### src/rtl/mem_responder.sv
// mem_responder: memory-side responder for CPU mem_read/mem_write requests.
//
// Holds a DEPTH x DATA_W RAM. A CPU access is sampled in IDLE, waits
// WAIT_CYCLES extra cycles, then completes with a one-cycle ready pulse
// (err valid alongside it). A side-band loader port can write the RAM while
// the responder is idle; it has priority over a CPU request in the same cycle.
//
// Ports:
//   clk        system clock, rising edge
//   rst        asynchronous active-low reset
//   mem_read   read request (level)
//   mem_write  write request (level)
//   addr_bus   request address
//   wdata      write data
//   rdata      read data, valid with ready and held afterwards
//   ready      one-cycle completion pulse
//   err        error flag (both requests high, or address out of range)
//   busy       high whenever the responder is not idle
//   load_we    loader write strobe
//   load_addr  loader address
//   load_data  loader data
//   load_ack   one-cycle pulse after a loader write is accepted
module mem_responder #(
  parameter int DATA_W      = 8,
  parameter int ADDR_W      = 8,
  parameter int DEPTH       = 256,
  parameter int WAIT_CYCLES = 1
) (
  input  logic              clk,
  input  logic              rst,
  input  logic              mem_read,
  input  logic              mem_write,
  input  logic [ADDR_W-1:0] addr_bus,
  input  logic [DATA_W-1:0] wdata,
  output logic [DATA_W-1:0] rdata,
  output logic              ready,
  output logic              err,
  output logic              busy,
  input  logic              load_we,
  input  logic [ADDR_W-1:0] load_addr,
  input  logic [DATA_W-1:0] load_data,
  output logic              load_ack
);

  localparam int IDX_W = (DEPTH > 1) ? $clog2(DEPTH) : 1;

  typedef enum logic [1:0] {
    IDLE = 2'd0,
    WAIT = 2'd1,
    DONE = 2'd2
  } state_t;

  state_t            state_reg, state_next;
  logic [3:0]        cnt_reg, cnt_next;
  logic              op_write_reg, op_write_next;
  logic [ADDR_W-1:0] addr_reg, addr_next;
  logic [DATA_W-1:0] wdata_reg, wdata_next;
  logic [DATA_W-1:0] rdata_reg;
  logic              ready_reg, ready_next;
  logic              err_reg, err_next;
  logic              busy_reg, busy_next;
  logic              load_ack_reg, load_ack_next;

  // Single RAM write port shared by the loader and CPU writes; the two can
  // never fire in the same cycle because the loader is only honoured in IDLE
  // and a CPU access from IDLE is only taken when load_we is low.
  logic              mem_we;
  logic [ADDR_W-1:0] mem_waddr;
  logic [DATA_W-1:0] mem_wdata;

  // Read side: rd_en loads rdata from the RAM, rd_zero clears it for an
  // out-of-range read.
  logic              rd_en;
  logic              rd_zero;
  logic [ADDR_W-1:0] rd_addr;

  // The access being performed on this edge (either straight from the bus
  // when there are no wait states, or from the latched request).
  logic              acc_go;
  logic              acc_write;
  logic [ADDR_W-1:0] acc_addr;
  logic [DATA_W-1:0] acc_wdata;

  logic [DATA_W-1:0] mem [DEPTH];

  // Widened compare so DEPTH == 2**ADDR_W does not overflow.
  function automatic logic in_range(input logic [ADDR_W-1:0] a);
    return (33'(a) < 33'(DEPTH));
  endfunction

  always_comb begin
    state_next    = state_reg;
    cnt_next      = cnt_reg;
    op_write_next = op_write_reg;
    addr_next     = addr_reg;
    wdata_next    = wdata_reg;
    ready_next    = 1'b0;
    err_next      = 1'b0;
    load_ack_next = 1'b0;
    mem_we        = 1'b0;
    mem_waddr     = load_addr;
    mem_wdata     = load_data;
    rd_en         = 1'b0;
    rd_zero       = 1'b0;
    rd_addr       = addr_reg;
    acc_go        = 1'b0;
    acc_write     = op_write_reg;
    acc_addr      = addr_reg;
    acc_wdata     = wdata_reg;

    case (state_reg)
      IDLE: begin
        if (load_we) begin
          // Out-of-range loader writes are dropped but still acknowledged.
          mem_we        = in_range(load_addr);
          load_ack_next = 1'b1;
        end else if (mem_read ^ mem_write) begin
          op_write_next = mem_write;
          addr_next     = addr_bus;
          wdata_next    = wdata;
          if (WAIT_CYCLES == 0) begin
            acc_go    = 1'b1;
            acc_write = mem_write;
            acc_addr  = addr_bus;
            acc_wdata = wdata;
          end else begin
            cnt_next   = 4'(WAIT_CYCLES - 1);
            state_next = WAIT;
          end
        end else if (mem_read && mem_write) begin
          // Conflicting request: complete immediately with an error.
          state_next = DONE;
          ready_next = 1'b1;
          err_next   = 1'b1;
        end
      end
      WAIT: begin
        if (cnt_reg == 4'd0) begin
          acc_go = 1'b1;
        end else begin
          cnt_next = cnt_reg - 4'd1;
        end
      end
      DONE: begin
        state_next = IDLE;
      end
      default: begin
        state_next = IDLE;
      end
    endcase

    if (acc_go) begin
      state_next = DONE;
      ready_next = 1'b1;
      if (in_range(acc_addr)) begin
        if (acc_write) begin
          mem_we    = 1'b1;
          mem_waddr = acc_addr;
          mem_wdata = acc_wdata;
        end else begin
          rd_en   = 1'b1;
          rd_addr = acc_addr;
        end
      end else begin
        err_next = 1'b1;
        rd_zero  = !acc_write;
      end
    end

    busy_next = (state_next != IDLE);
  end

  // RAM contents are deliberately not reset.
  always_ff @(posedge clk) begin
    if (mem_we) begin
      mem[mem_waddr[IDX_W-1:0]] <= mem_wdata;
    end
  end

  always_ff @(posedge clk or negedge rst) begin
    if (!rst) begin
      state_reg    <= IDLE;
      cnt_reg      <= 4'd0;
      op_write_reg <= 1'b0;
      addr_reg     <= '0;
      wdata_reg    <= '0;
      rdata_reg    <= '0;
      ready_reg    <= 1'b0;
      err_reg      <= 1'b0;
      busy_reg     <= 1'b0;
      load_ack_reg <= 1'b0;
    end else begin
      state_reg    <= state_next;
      cnt_reg      <= cnt_next;
      op_write_reg <= op_write_next;
      addr_reg     <= addr_next;
      wdata_reg    <= wdata_next;
      ready_reg    <= ready_next;
      err_reg      <= err_next;
      busy_reg     <= busy_next;
      load_ack_reg <= load_ack_next;
      if (rd_en) begin
        rdata_reg <= mem[rd_addr[IDX_W-1:0]];
      end else if (rd_zero) begin
        rdata_reg <= '0;
      end
    end
  end

  assign rdata    = rdata_reg;
  assign ready    = ready_reg;
  assign err      = err_reg;
  assign busy     = busy_reg;
  assign load_ack = load_ack_reg;

endmodule

### config.mk
export PLATFORM = asap7
export DESIGN_NAME = mem_responder
export DESIGN_NICKNAME = d
export VERILOG_FILES = /design/src/rtl/mem_responder.sv
export SDC_FILE = /design/constraint.sdc
export NUM_CORES = 2
export LEC_CHECK = 0
export BUFFER_PORTS_ARGS = -buffer_cell BUFx4_ASAP7_75t_R
export CAP_MARGIN = 30
export CORE_MARGIN = 1
export CORE_UTILIZATION = 44
export CORNER = BC
export DETAILED_ROUTE_END_ITERATION = 7
export SKIP_LAST_GASP = 1
export SLEW_MARGIN = 30
export SYNTH_ARGS = -nofsm -noshare
export SYNTH_HDL_FRONTEND = slang
export SYNTH_SLANG_ARGS = --single-unit
export TNS_END_PERCENT = 20
### constraint.sdc
# times in ps, capacitances in fF
create_clock -name clk -period 570 [get_ports clk]
set_input_delay 57 -clock clk [delete_from_list [all_inputs] [get_ports clk]]
set_output_delay 57 -clock clk [all_outputs]
set_load 3 [all_outputs]
### asap7_excerpts/config.mk
# From asap7/config.mk (excerpt)
# A value set with ?= is a default, which the design's own settings replace.
export DONT_USE_CELLS          = *x1p*_ASAP7* *xp*_ASAP7*
export DONT_USE_CELLS          += SDF* ICG*
export IO_PLACER_H             ?= M4
export IO_PLACER_V             ?= M5
export PLACE_DENSITY ?= 0.60
export MIN_ROUTING_LAYER       ?= M2
export MIN_CLK_ROUTING_LAYER   ?= M4
export MAX_ROUTING_LAYER       ?= M7
### asap7_excerpts/tech.lef
# From asap7/lef/asap7_tech_1x_201209.lef (excerpt)
LAYER M1
  TYPE ROUTING ;
  DIRECTION VERTICAL ;
  PITCH 0.036 ;
  WIDTH 0.018 ;
END M1
LAYER M2
  TYPE ROUTING ;
  DIRECTION HORIZONTAL ;
  WIDTH 0.018 ;
  PITCH 0.045 0.036 ;
END M2
LAYER M3
  TYPE ROUTING ;
  DIRECTION VERTICAL ;
  PITCH 0.036 ;
  WIDTH 0.018 ;
END M3
LAYER M4
  TYPE ROUTING ;
  DIRECTION HORIZONTAL ;
  PITCH 0.048 ;
  WIDTH 0.024 ;
END M4
LAYER M5
  TYPE ROUTING ;
  DIRECTION VERTICAL ;
  PITCH 0.048 ;
  WIDTH 0.024 ;
END M5
LAYER M6
  TYPE ROUTING ;
  DIRECTION HORIZONTAL ;
  PITCH 0.064 ;
  WIDTH 0.032 ;
END M6
LAYER M7
  TYPE ROUTING ;
  DIRECTION VERTICAL ;
  PITCH 0.064 ;
  WIDTH 0.032 ;
  TYPE ROUTING ;
  DIRECTION VERTICAL ;
END M7
# From asap7/lef/asap7sc7p5t_28_R_1x_220121a.lef (excerpt)
SITE asap7sc7p5t
  CLASS CORE ;
  SIZE 0.054 BY 0.270 ;
END asap7sc7p5t
### asap7_excerpts/setRC.tcl
# From asap7/setRC.tcl (excerpt)
# Resistance in kohm and capacitance in fF, per um of wire. Final timing uses extracted values instead.
set_layer_rc -layer M2 -resistance 4.62311E-02 -capacitance 1.84542E-01
set_layer_rc -layer M3 -resistance 3.63251E-02 -capacitance 1.53955E-01
set_layer_rc -layer M4 -resistance 2.03083E-02 -capacitance 1.89434E-01
set_layer_rc -layer M5 -resistance 1.93005E-02 -capacitance 1.71593E-01
set_layer_rc -layer M6 -resistance 1.18619E-02 -capacitance 1.76146E-01
set_layer_rc -layer M7 -resistance 1.25311E-02 -capacitance 1.47030E-01
set_wire_rc -signal -resistance 3.23151E-02 -capacitance 1.73323E-01
set_wire_rc -clock -resistance 5.13971E-02 -capacitance 1.44549E-01
### asap7_excerpts/cells.lib
/* Excerpt of the cell library that the flow read, with its values unchanged. Cells: for some kinds
   of gate, the type with the most total area after synthesis. Some cells of the worst setup path
   after layout are included. Some of that path's arcs have their delay table, in full. Of an arc's
   conditions, only those that set its delay on the path are kept. Units and nominal conditions, the
   same in each file, are given once. Other cells, attributes and tables are omitted. */
/* asap7/lib/NLDM/asap7sc7p5t_AO_RVT_FF_nldm_211120.lib.gz */
library (asap7sc7p5t_AO_RVT_FF_nldm_211120) {
  delay_model : table_lookup;
  capacitive_load_unit (1,ff);
  leakage_power_unit : "1pW";
  time_unit : "1ps";
  voltage_unit : "1V";
  nom_temperature : 0;
  nom_voltage : 0.77;
  operating_conditions (PVT_0P77V_0C) {
    process : 1;
    temperature : 0;
    voltage : 0.77;
  }
  lu_table_template (delay_template_7x7_x1) {
    variable_1 : input_net_transition;
    variable_2 : total_output_net_capacitance;
  }
  cell (AO32x1_ASAP7_75t_R) {
    area : 0.11664;
    pin (Y) {
      direction : output;
      function : "(A1 * A2 * A3) + (B1 * B2)";
      max_capacitance : 46.08;
      timing () {
        related_pin : "A2";
        timing_sense : positive_unate;
        timing_type : combinational;
        when : "(A1 * A3 * B1 * !B2)";
        cell_fall (delay_template_7x7_x1) {
          index_1 ("5, 10, 20, 40, 80, 160, 320");
          index_2 ("0.72, 1.44, 2.88, 5.76, 11.52, 23.04, 46.08");
          values ( \
            "20.2424, 22.6815, 26.7646, 33.937, 47.5097, 74.217, 127.483", \
            "21.3967, 23.839, 27.9285, 35.1319, 48.7043, 75.415, 128.674", \
            "23.6934, 26.1286, 30.1894, 37.3923, 50.9531, 77.6618, 130.921", \
            "27.67, 30.1385, 34.2871, 41.5321, 55.1394, 81.8479, 135.121", \
            "33.7768, 36.3974, 40.6755, 48.0436, 61.6876, 88.4024, 141.656", \
            "43.0554, 45.8891, 50.3914, 57.974, 71.7443, 98.5528, 151.879", \
            "57.7046, 60.8854, 65.8004, 73.7967, 87.7961, 114.636, 167.954" \
          );
        }
      }
    }
    pin (A1) {
      direction : input;
      capacitance : 0.555933;
      rise_capacitance : 0.551033;
      fall_capacitance : 0.555933;
    }
    pin (A2) {
      direction : input;
      capacitance : 0.469737;
      rise_capacitance : 0.469737;
      fall_capacitance : 0.466388;
    }
    pin (A3) {
      direction : input;
      capacitance : 0.517448;
      rise_capacitance : 0.517448;
      fall_capacitance : 0.513832;
    }
    pin (B1) {
      direction : input;
      capacitance : 0.485909;
      rise_capacitance : 0.485159;
      fall_capacitance : 0.485909;
    }
    pin (B2) {
      direction : input;
      capacitance : 0.443089;
      rise_capacitance : 0.443089;
      fall_capacitance : 0.437955;
    }
  }
}
/* asap7/lib/NLDM/asap7sc7p5t_OA_RVT_FF_nldm_211120.lib.gz */
library (asap7sc7p5t_OA_RVT_FF_nldm_211120) {
  lu_table_template (delay_template_7x7_x1) {
    variable_1 : input_net_transition;
    variable_2 : total_output_net_capacitance;
  }
  cell (OA211x2_ASAP7_75t_R) {
    area : 0.11664;
    pin (Y) {
      direction : output;
      function : "(A1 * B * C) + (A2 * B * C)";
      max_capacitance : 92.16;
      timing () {
        related_pin : "C";
        timing_sense : positive_unate;
        timing_type : combinational;
        when : "(A1 * A2 * B)";
        cell_fall (delay_template_7x7_x1) {
          index_1 ("5, 10, 20, 40, 80, 160, 320");
          index_2 ("1.44, 2.88, 5.76, 11.52, 23.04, 46.08, 92.16");
          values ( \
            "27.1437, 30.0481, 34.6625, 42.3958, 56.3538, 83.3534, 137.074", \
            "28.6706, 31.5883, 36.2155, 43.9349, 57.895, 84.929, 138.605", \
            "31.9513, 34.8739, 39.486, 47.2416, 61.2327, 88.2592, 141.959", \
            "39.046, 41.9706, 46.5695, 54.2892, 68.2576, 95.2904, 148.977", \
            "51.105, 54.2167, 59.0118, 66.8086, 80.8461, 107.709, 161.442", \
            "68.6112, 72.0345, 77.2663, 85.5249, 99.8177, 126.838, 180.398", \
            "94.7547, 98.6063, 104.514, 113.382, 128.08, 155.176, 208.584" \
          );
        }
      }
    }
    pin (A1) {
      direction : input;
      capacitance : 0.541166;
      rise_capacitance : 0.536639;
      fall_capacitance : 0.541166;
    }
    pin (A2) {
      direction : input;
      capacitance : 0.570419;
      rise_capacitance : 0.570067;
      fall_capacitance : 0.570419;
    }
    pin (B) {
      direction : input;
      capacitance : 0.437017;
      rise_capacitance : 0.437017;
      fall_capacitance : 0.430291;
    }
    pin (C) {
      direction : input;
      capacitance : 0.447261;
      rise_capacitance : 0.447261;
      fall_capacitance : 0.439142;
    }
  }
  cell (OA21x2_ASAP7_75t_R) {
    area : 0.10206;
    leakage_power () {
      value : 118.393;
    }
    pin (Y) {
      direction : output;
      function : "(A1 * B) + (A2 * B)";
      max_capacitance : 92.16;
    }
    pin (A1) {
      direction : input;
      capacitance : 0.618357;
      rise_capacitance : 0.61012;
      fall_capacitance : 0.618357;
    }
    pin (A2) {
      direction : input;
      capacitance : 0.64849;
      rise_capacitance : 0.64849;
      fall_capacitance : 0.648421;
    }
    pin (B) {
      direction : input;
      capacitance : 0.636321;
      rise_capacitance : 0.636321;
      fall_capacitance : 0.629252;
    }
  }
}
/* asap7/lib/NLDM/asap7sc7p5t_SIMPLE_RVT_FF_nldm_211120.lib.gz */
library (asap7sc7p5t_SIMPLE_RVT_FF_nldm_250407) {
  cell (NAND2x1_ASAP7_75t_R) {
    area : 0.08748;
    cell_leakage_power : 73.0228;
    leakage_power () {
      value : 73.0228;
    }
    pin (Y) {
      direction : output;
      function : "(!A) + (!B)";
      max_capacitance : 46.08;
    }
    pin (A) {
      direction : input;
      capacitance : 1.07898;
      rise_capacitance : 1.07898;
      fall_capacitance : 1.04531;
    }
    pin (B) {
      direction : input;
      capacitance : 1.08055;
      rise_capacitance : 1.07894;
      fall_capacitance : 1.08055;
    }
  }
}
/* asap7/lib/NLDM/asap7sc7p5t_SEQ_RVT_FF_nldm_220123.lib */
library (asap7sc7p5t_SEQ_RVT_FF_nldm_220123) {
  lu_table_template (delay_template_7x7) {
    variable_1 : input_net_transition;
    variable_2 : total_output_net_capacitance;
  }
  cell (DFFASRHQNx1_ASAP7_75t_R) {
    area : 0.37908;
    pin (QN) {
      direction : output;
      function : "IQN";
      max_capacitance : 46.08;
      timing () {
        related_pin : "CLK";
        timing_sense : non_unate;
        timing_type : rising_edge;
        cell_rise (delay_template_7x7) {
          index_1 ("5, 10, 20, 40, 80, 160, 320");
          index_2 ("0.72, 1.44, 2.88, 5.76, 11.52, 23.04, 46.08");
          values ( \
            "36.9439, 40.4758, 46.3054, 55.9834, 72.4464, 103.23, 163.707", \
            "38.459, 42.001, 47.8334, 57.5094, 74.0094, 104.727, 165.441", \
            "41.1668, 44.7092, 50.5411, 60.2201, 76.7139, 107.432, 168.159", \
            "45.1073, 48.6359, 54.4694, 64.1477, 80.6348, 111.372, 172.001", \
            "50.24, 53.786, 59.6159, 69.2883, 85.7843, 116.456, 177.253", \
            "56.9003, 60.432, 66.263, 75.9417, 92.3965, 123.158, 183.723", \
            "64.9872, 68.507, 74.3301, 83.9773, 100.474, 131.281, 191.669" \
          );
        }
      }
    }
    pin (CLK) {
      direction : input;
      capacitance : 0.503152;
      rise_capacitance : 0.503152;
      fall_capacitance : 0.502958;
    }
    pin (D) {
      direction : input;
      capacitance : 0.623429;
      rise_capacitance : 0.623429;
      fall_capacitance : 0.620511;
    }
    pin (RESETN) {
      direction : input;
      capacitance : 0.802909;
      rise_capacitance : 0.802909;
      fall_capacitance : 0.800303;
    }
    pin (SETN) {
      direction : input;
      capacitance : 1.16446;
      rise_capacitance : 1.16211;
      fall_capacitance : 1.16446;
    }
    ff (IQN,IQNN) {
      clear : "!SETN";
      clocked_on : "CLK";
      next_state : "!D";
      preset : "!RESETN";
    }
  }
  cell (DFFHQNx1_ASAP7_75t_R) {
    area : 0.2916;
    leakage_power () {
      value : 150.698;
    }
    pin (QN) {
      direction : output;
      function : "IQN";
      max_capacitance : 46.08;
    }
    pin (CLK) {
      direction : input;
      capacitance : 0.52201;
      rise_capacitance : 0.517449;
      fall_capacitance : 0.52201;
    }
    pin (D) {
      direction : input;
      capacitance : 0.62135;
      rise_capacitance : 0.62135;
      fall_capacitance : 0.619256;
    }
    ff (IQN,IQNN) {
      clocked_on : "CLK";
      next_state : "!D";
    }
  }
}
# Cells and area after synthesis, for the excerpt's cell types
[synth_cell_usage]
columns = ["cell_type", "n", "total_area_um2"]
rows = [
  ["DFFHQNx1", 2048, 597.197],
  ["OA21x2", 2118, 216.163],
  ["NAND2x1", 2380, 208.202],
  ["OA211x2", 664, 77.449],
  ["DFFASRHQNx1", 34, 12.889],
  ["AO32x1", 24, 2.799],
  ["types not in the excerpt (34)", 3806, 338.577],
  ["all cells", 11074, 1453.276],
]

# Slew, load and delay along the final worst setup path
# Extracted parasitics: loads include the wires, and delays are computed at the effective capacitance, not at the whole load.
[layout_launch]
kind = "register to register"
launch_clock_arrival_ps = 102.0
[layout_path_arcs]
columns = ["cell_type", "arc", "edge_in_out", "wire_delay_in_ps", "input_slew_ps", "fanout", "output_load_fF", "cell_delay_ps"]
rows = [
  ["DFFASRHQNx1", "CLK -> QN", "rise -> rise", 0.0, 15.8, 11, 22.66, 103.0],
  ["INVx11", "A -> Y", "rise -> fall", 3.5, 148.9, 80, 97.43, 38.9],
  ["BUFx6f", "A -> Y", "fall -> fall", 37.9, 149.1, 59, 51.70, 40.6],
  ["OA211x2", "C -> Y", "fall -> fall", 43.6, 143.8, 1, 0.62, 63.2],
  ["OA33x2", "A2 -> Y", "fall -> fall", 0.0, 13.1, 1, 3.14, 34.0],
  ["AO32x1", "A2 -> Y", "fall -> fall", 1.1, 18.6, 1, 3.68, 31.3],
  ["OA211x2", "B -> Y", "fall -> fall", 1.5, 26.0, 1, 1.40, 32.2],
  ["OR3x1", "A -> Y", "fall -> fall", 0.2, 12.9, 1, 2.19, 24.6],
  ["OA211x2", "B -> Y", "fall -> fall", 0.6, 16.7, 1, 0.81, 28.0],
]
[layout_path_end]
arrival_time_ps = 586.3
required_time_ps = 665.5
path_slack_ps = 79.2

==> key figures <==
Detailed routing
  – Number of vias per cell: slightly below 9
  – DRC: 0
  – DRT Pass-1 Iters: 5
  – WL/cell: between 3 and 4 um
  – Drt first-iter violations: 2,189
  – Antenna viol nets, final: 0
  – WL M2: about 15,000 um
  – Via count: 100,412
  – M4 WL: 3810 um
  – M3 WL: ~18,000 um
  – Final wirelength: 38,290 um

Yosys
  – Post-synthesis xor/xnor area fraction: less than 1%
  – Synth warn: 1
  – Flop and latch count out of synthesis: 2,082
  – Largest family of logic cells by synthesized area: compound AO/OA/AOI/OAI gates
  – Top FF cell, synth: DFFHQNx1
  – Ys async rst share: 1.633%
  – Post-Syn Area: approximately 1500 um2
  – Post-synthesis compound-gate area fraction: around 30%
  – Distinct cells, synth: 40
  – Synth Area per Inst: ~0.13 um2
  – Simple-Gate Fraction of Synth Area: about a fifth
  – Adder-Cell Fraction of Synth Area: 0%
  – Post-synthesis cell count: 11,074
  – Sequential share of the synthesized area: 41.98%

Die
  – Rows: 212
  – Core area: ~3300 um2
  – Die Ht: about 59 um
  – Io pins: 49
  – Die area: around 3500 um2
  – DIE WIDTH: ~59 um
  – Starting Density: roughly 44%

GRT
  – GRT Residual Overflow: 0
  – First-pass GRT wire length: approximately 54,000 um
  – GRT Overall Usage: 12.42%
  – Largest net degree at the start of global routing: around 120
  – Vias in the first global route: 84,291

Timing
  – Final setup viols: 0
  – Fin. Hold Viols: 0
  – Measured slew at the worst slew-check pin: between 200 and 300 ps
  – Worst slew margin: a little over a fifth
  – Setup Total Neg Slack: 0 ps
  – Final min period: 490.8 ps
  – Clk_skew: 15.58 ps
  – RSZ-0062 raised after global routing: false
  – Period utilisation layout: between 80% and 90%
  – Fmax: between 2000 and 2500 MHz
  – Pins Over Slew Limit: 0

Place
  – I/O Buffers: 48
  – Inst Count DP: between 10,000 and 15,000
  – Gp weighted congestion: just under 0.6
  – Detailed Place HPWL: 23,160 um

Finish
  – Multi-input gate area in the final layout: ~730 um2
  – Largest register FFs: ~2,000
  – Layout overhead on the synthesized area: 2.069%
  – FF/Latch Area: a little over 600 um2
  – Commonest non-fill, non-tap cells in the layout: NAND2x1 (2,380), OA21x2 (2,118), DFFHQNx1 (2,048)
  – Antenna cells: 0
  – Commonest non-fill, non-tap cell in the layout: NAND2x1
  – Fin util: 45.15%
  – Layout net count: between 10,000 and 15,000
  – Fillers: about 15,000
  – Non-filler cells in the finished layout: 11,219
  – Share of layout cells above drive strength 1: 38.47%

Clocking
  – H-tree levels: 3
  – Clock root buffer: BUFx16f
  – Total CTS buffers: 113
  – CTS tree: built
  – Skew-Pair Late Insertion Delay: 102 ps
  – Total clock sinks: approximately 2,100
  – Clock-pin slew on the worst setup and hold paths: about 16 ps
  – Clock Tree Buf Depth: 4

Setup path
  – Slowest CP cell: DFFASRHQNx1
  – Critical Path End Type: flop
  – WS Path Type: flop to flop
  – Most frequent cell on the critical path: OA211x2
  – Depth of the most critical reg-to-reg path: 8
  – WP depth: 8
  – Critical Path Start Type: flop
  – CP Data Arrival Time: roughly 600 ps
  – Slowest Stage Delay on Critical Path: approximately 100 ps
  – Worst path buffer plus inverter count: 2
  – Critical path cell sequence: INVx11, BUFx6f, OA211x2, OA33x2, AO32x1, OA211x2, OR3x1, OA211x2
  – Critical Path Fanout Max: 80
  – Req. time, crit path: 665 ps
  – Top delay family on crit path: compound AO/OA/AOI/OAI gates

Power and ir drop
  – Worst vdd ir: roughly 5800 uV
  – Power per cell area: between 10,000 and 15,000 nW/um2
  – Total leakage power: 1040 nW

Run status
  – Outcome: finished, final reports clean

Min path
  – Min-delay worst type: input port to async pin

Run
  – Max Cap Viol: 0
[logic make-up after synthesis]
kind of cell,Yosys count
compound gates,4051
xor+xnor,1
buf+inv,1682
flops,2082
other cells,1
simple gates,3257
[layer usage]
metal  global-route usage, %  part of all wire [%]  vias up
M6                         0                 0.037        2
M5                     1.646                   1.8        4
M4                     2.770                    10      394
M2                     30.99                    40    57950
M7                   0.01086                0.0078        -
M1                         -                     -    36101
M3                     25.04                    48     5961
[area by class of cell]
cell class | instances | area share [%]
clock buffers | 180 | 4.153
clock inverters | 26 | 0.1504
tie cells | 34 | 0.1003
inverters | 605 | 1.806
repair buffers | 345 | 2.303
well taps | 638 | 1.254
flip-flops and latches | 2082 | 41.13
multi-input cells | 7309 | 49.10
[power by group]
part,internal [mW],switching (mW)
registers,6.67,0.430
logic,3.87,4.47
clock network,3.24,2.06
total,13.8,6.96
[worst register-to-register path, stage by stage (launching register included)]
cell	delay (ps)
DFFASRHQNx1	103
INVx11	42
BUFx6f	79
OA211x2	107
OA33x2	34
AO32x1	32
OA211x2	34
OR3x1	25
OA211x2	29
[cells in the mapped netlist, types with 20 or more instances]
master,count,area (um2)
AND2x2,180,15.75
AND2x4,20,2.916
AND3x1,33,2.887
AO21x1,801,70.07
AO221x1,61,8.894
AO32x1,24,2.799
AO33x2,40,5.832
AOI211x1,145,25.37
BUFx2,720,52.49
BUFx3,268,23.44
BUFx4f,43,5.016
BUFx6f,40,5.832
DFFASRHQNx1,34,12.89
DFFHQNx1,2048,597.2
INVx1,601,26.29
NAND2x1,2380,208.2
NAND2x2,91,13.27
NOR2x1,107,9.360
OA211x2,664,77.45
OA21x2,2118,216.2
OA221x2,28,6.532
OA33x2,55,8.019
OAI21x1,101,11.78
OR2x2,299,26.16
OR3x1,35,3.062
OR4x1,100,10.21
[worst paths after layout]
path	start	to	slack (ps)
worst max-delay path	acc_addr[0]$_DFFE_PN0P_	rdata[1]$_DFFE_PN0P_	79
worst min-delay path	rst	acc_wdata[7]$_DFFE_PN0P_	26
worst max register to register	acc_addr[0]$_DFFE_PN0P_	rdata[1]$_DFFE_PN0P_	79
worst min register to register	mem[44][6]$_DFFE_PP_	mem[44][6]$_DFFE_PP_	39
max in group asynchronous	rst	rdata[1]$_DFFE_PN0P_	494
min in group clk	addr_bus[4]	acc_addr[4]$_DFFE_PN0P_	26
[repair_timing]
action                                 4_1_cts  5_1_grt
endpoints found under the hold margin       58        0
setup buffers                                0        0
setup endpoints to repair                    0        0
hold buffers                                93        0
gates resized for setup                      0        0
[through the flow]
step                hold slack (ps)  setup WS [ps]  power (mW)  area [um2]
finish                        25.82          79.16       20.74        1483
floorplan                     36.59          277.8       14.03        1455
detailed placement            38.40          106.5       15.46        1411
global placement              37.67          117.6       15.44        1411
CTS                          0.7138          100.5       20.64        1482
global route                  12.91          72.92       21.17        1483
Note: power is estimated with default switching activity, not from simulation.
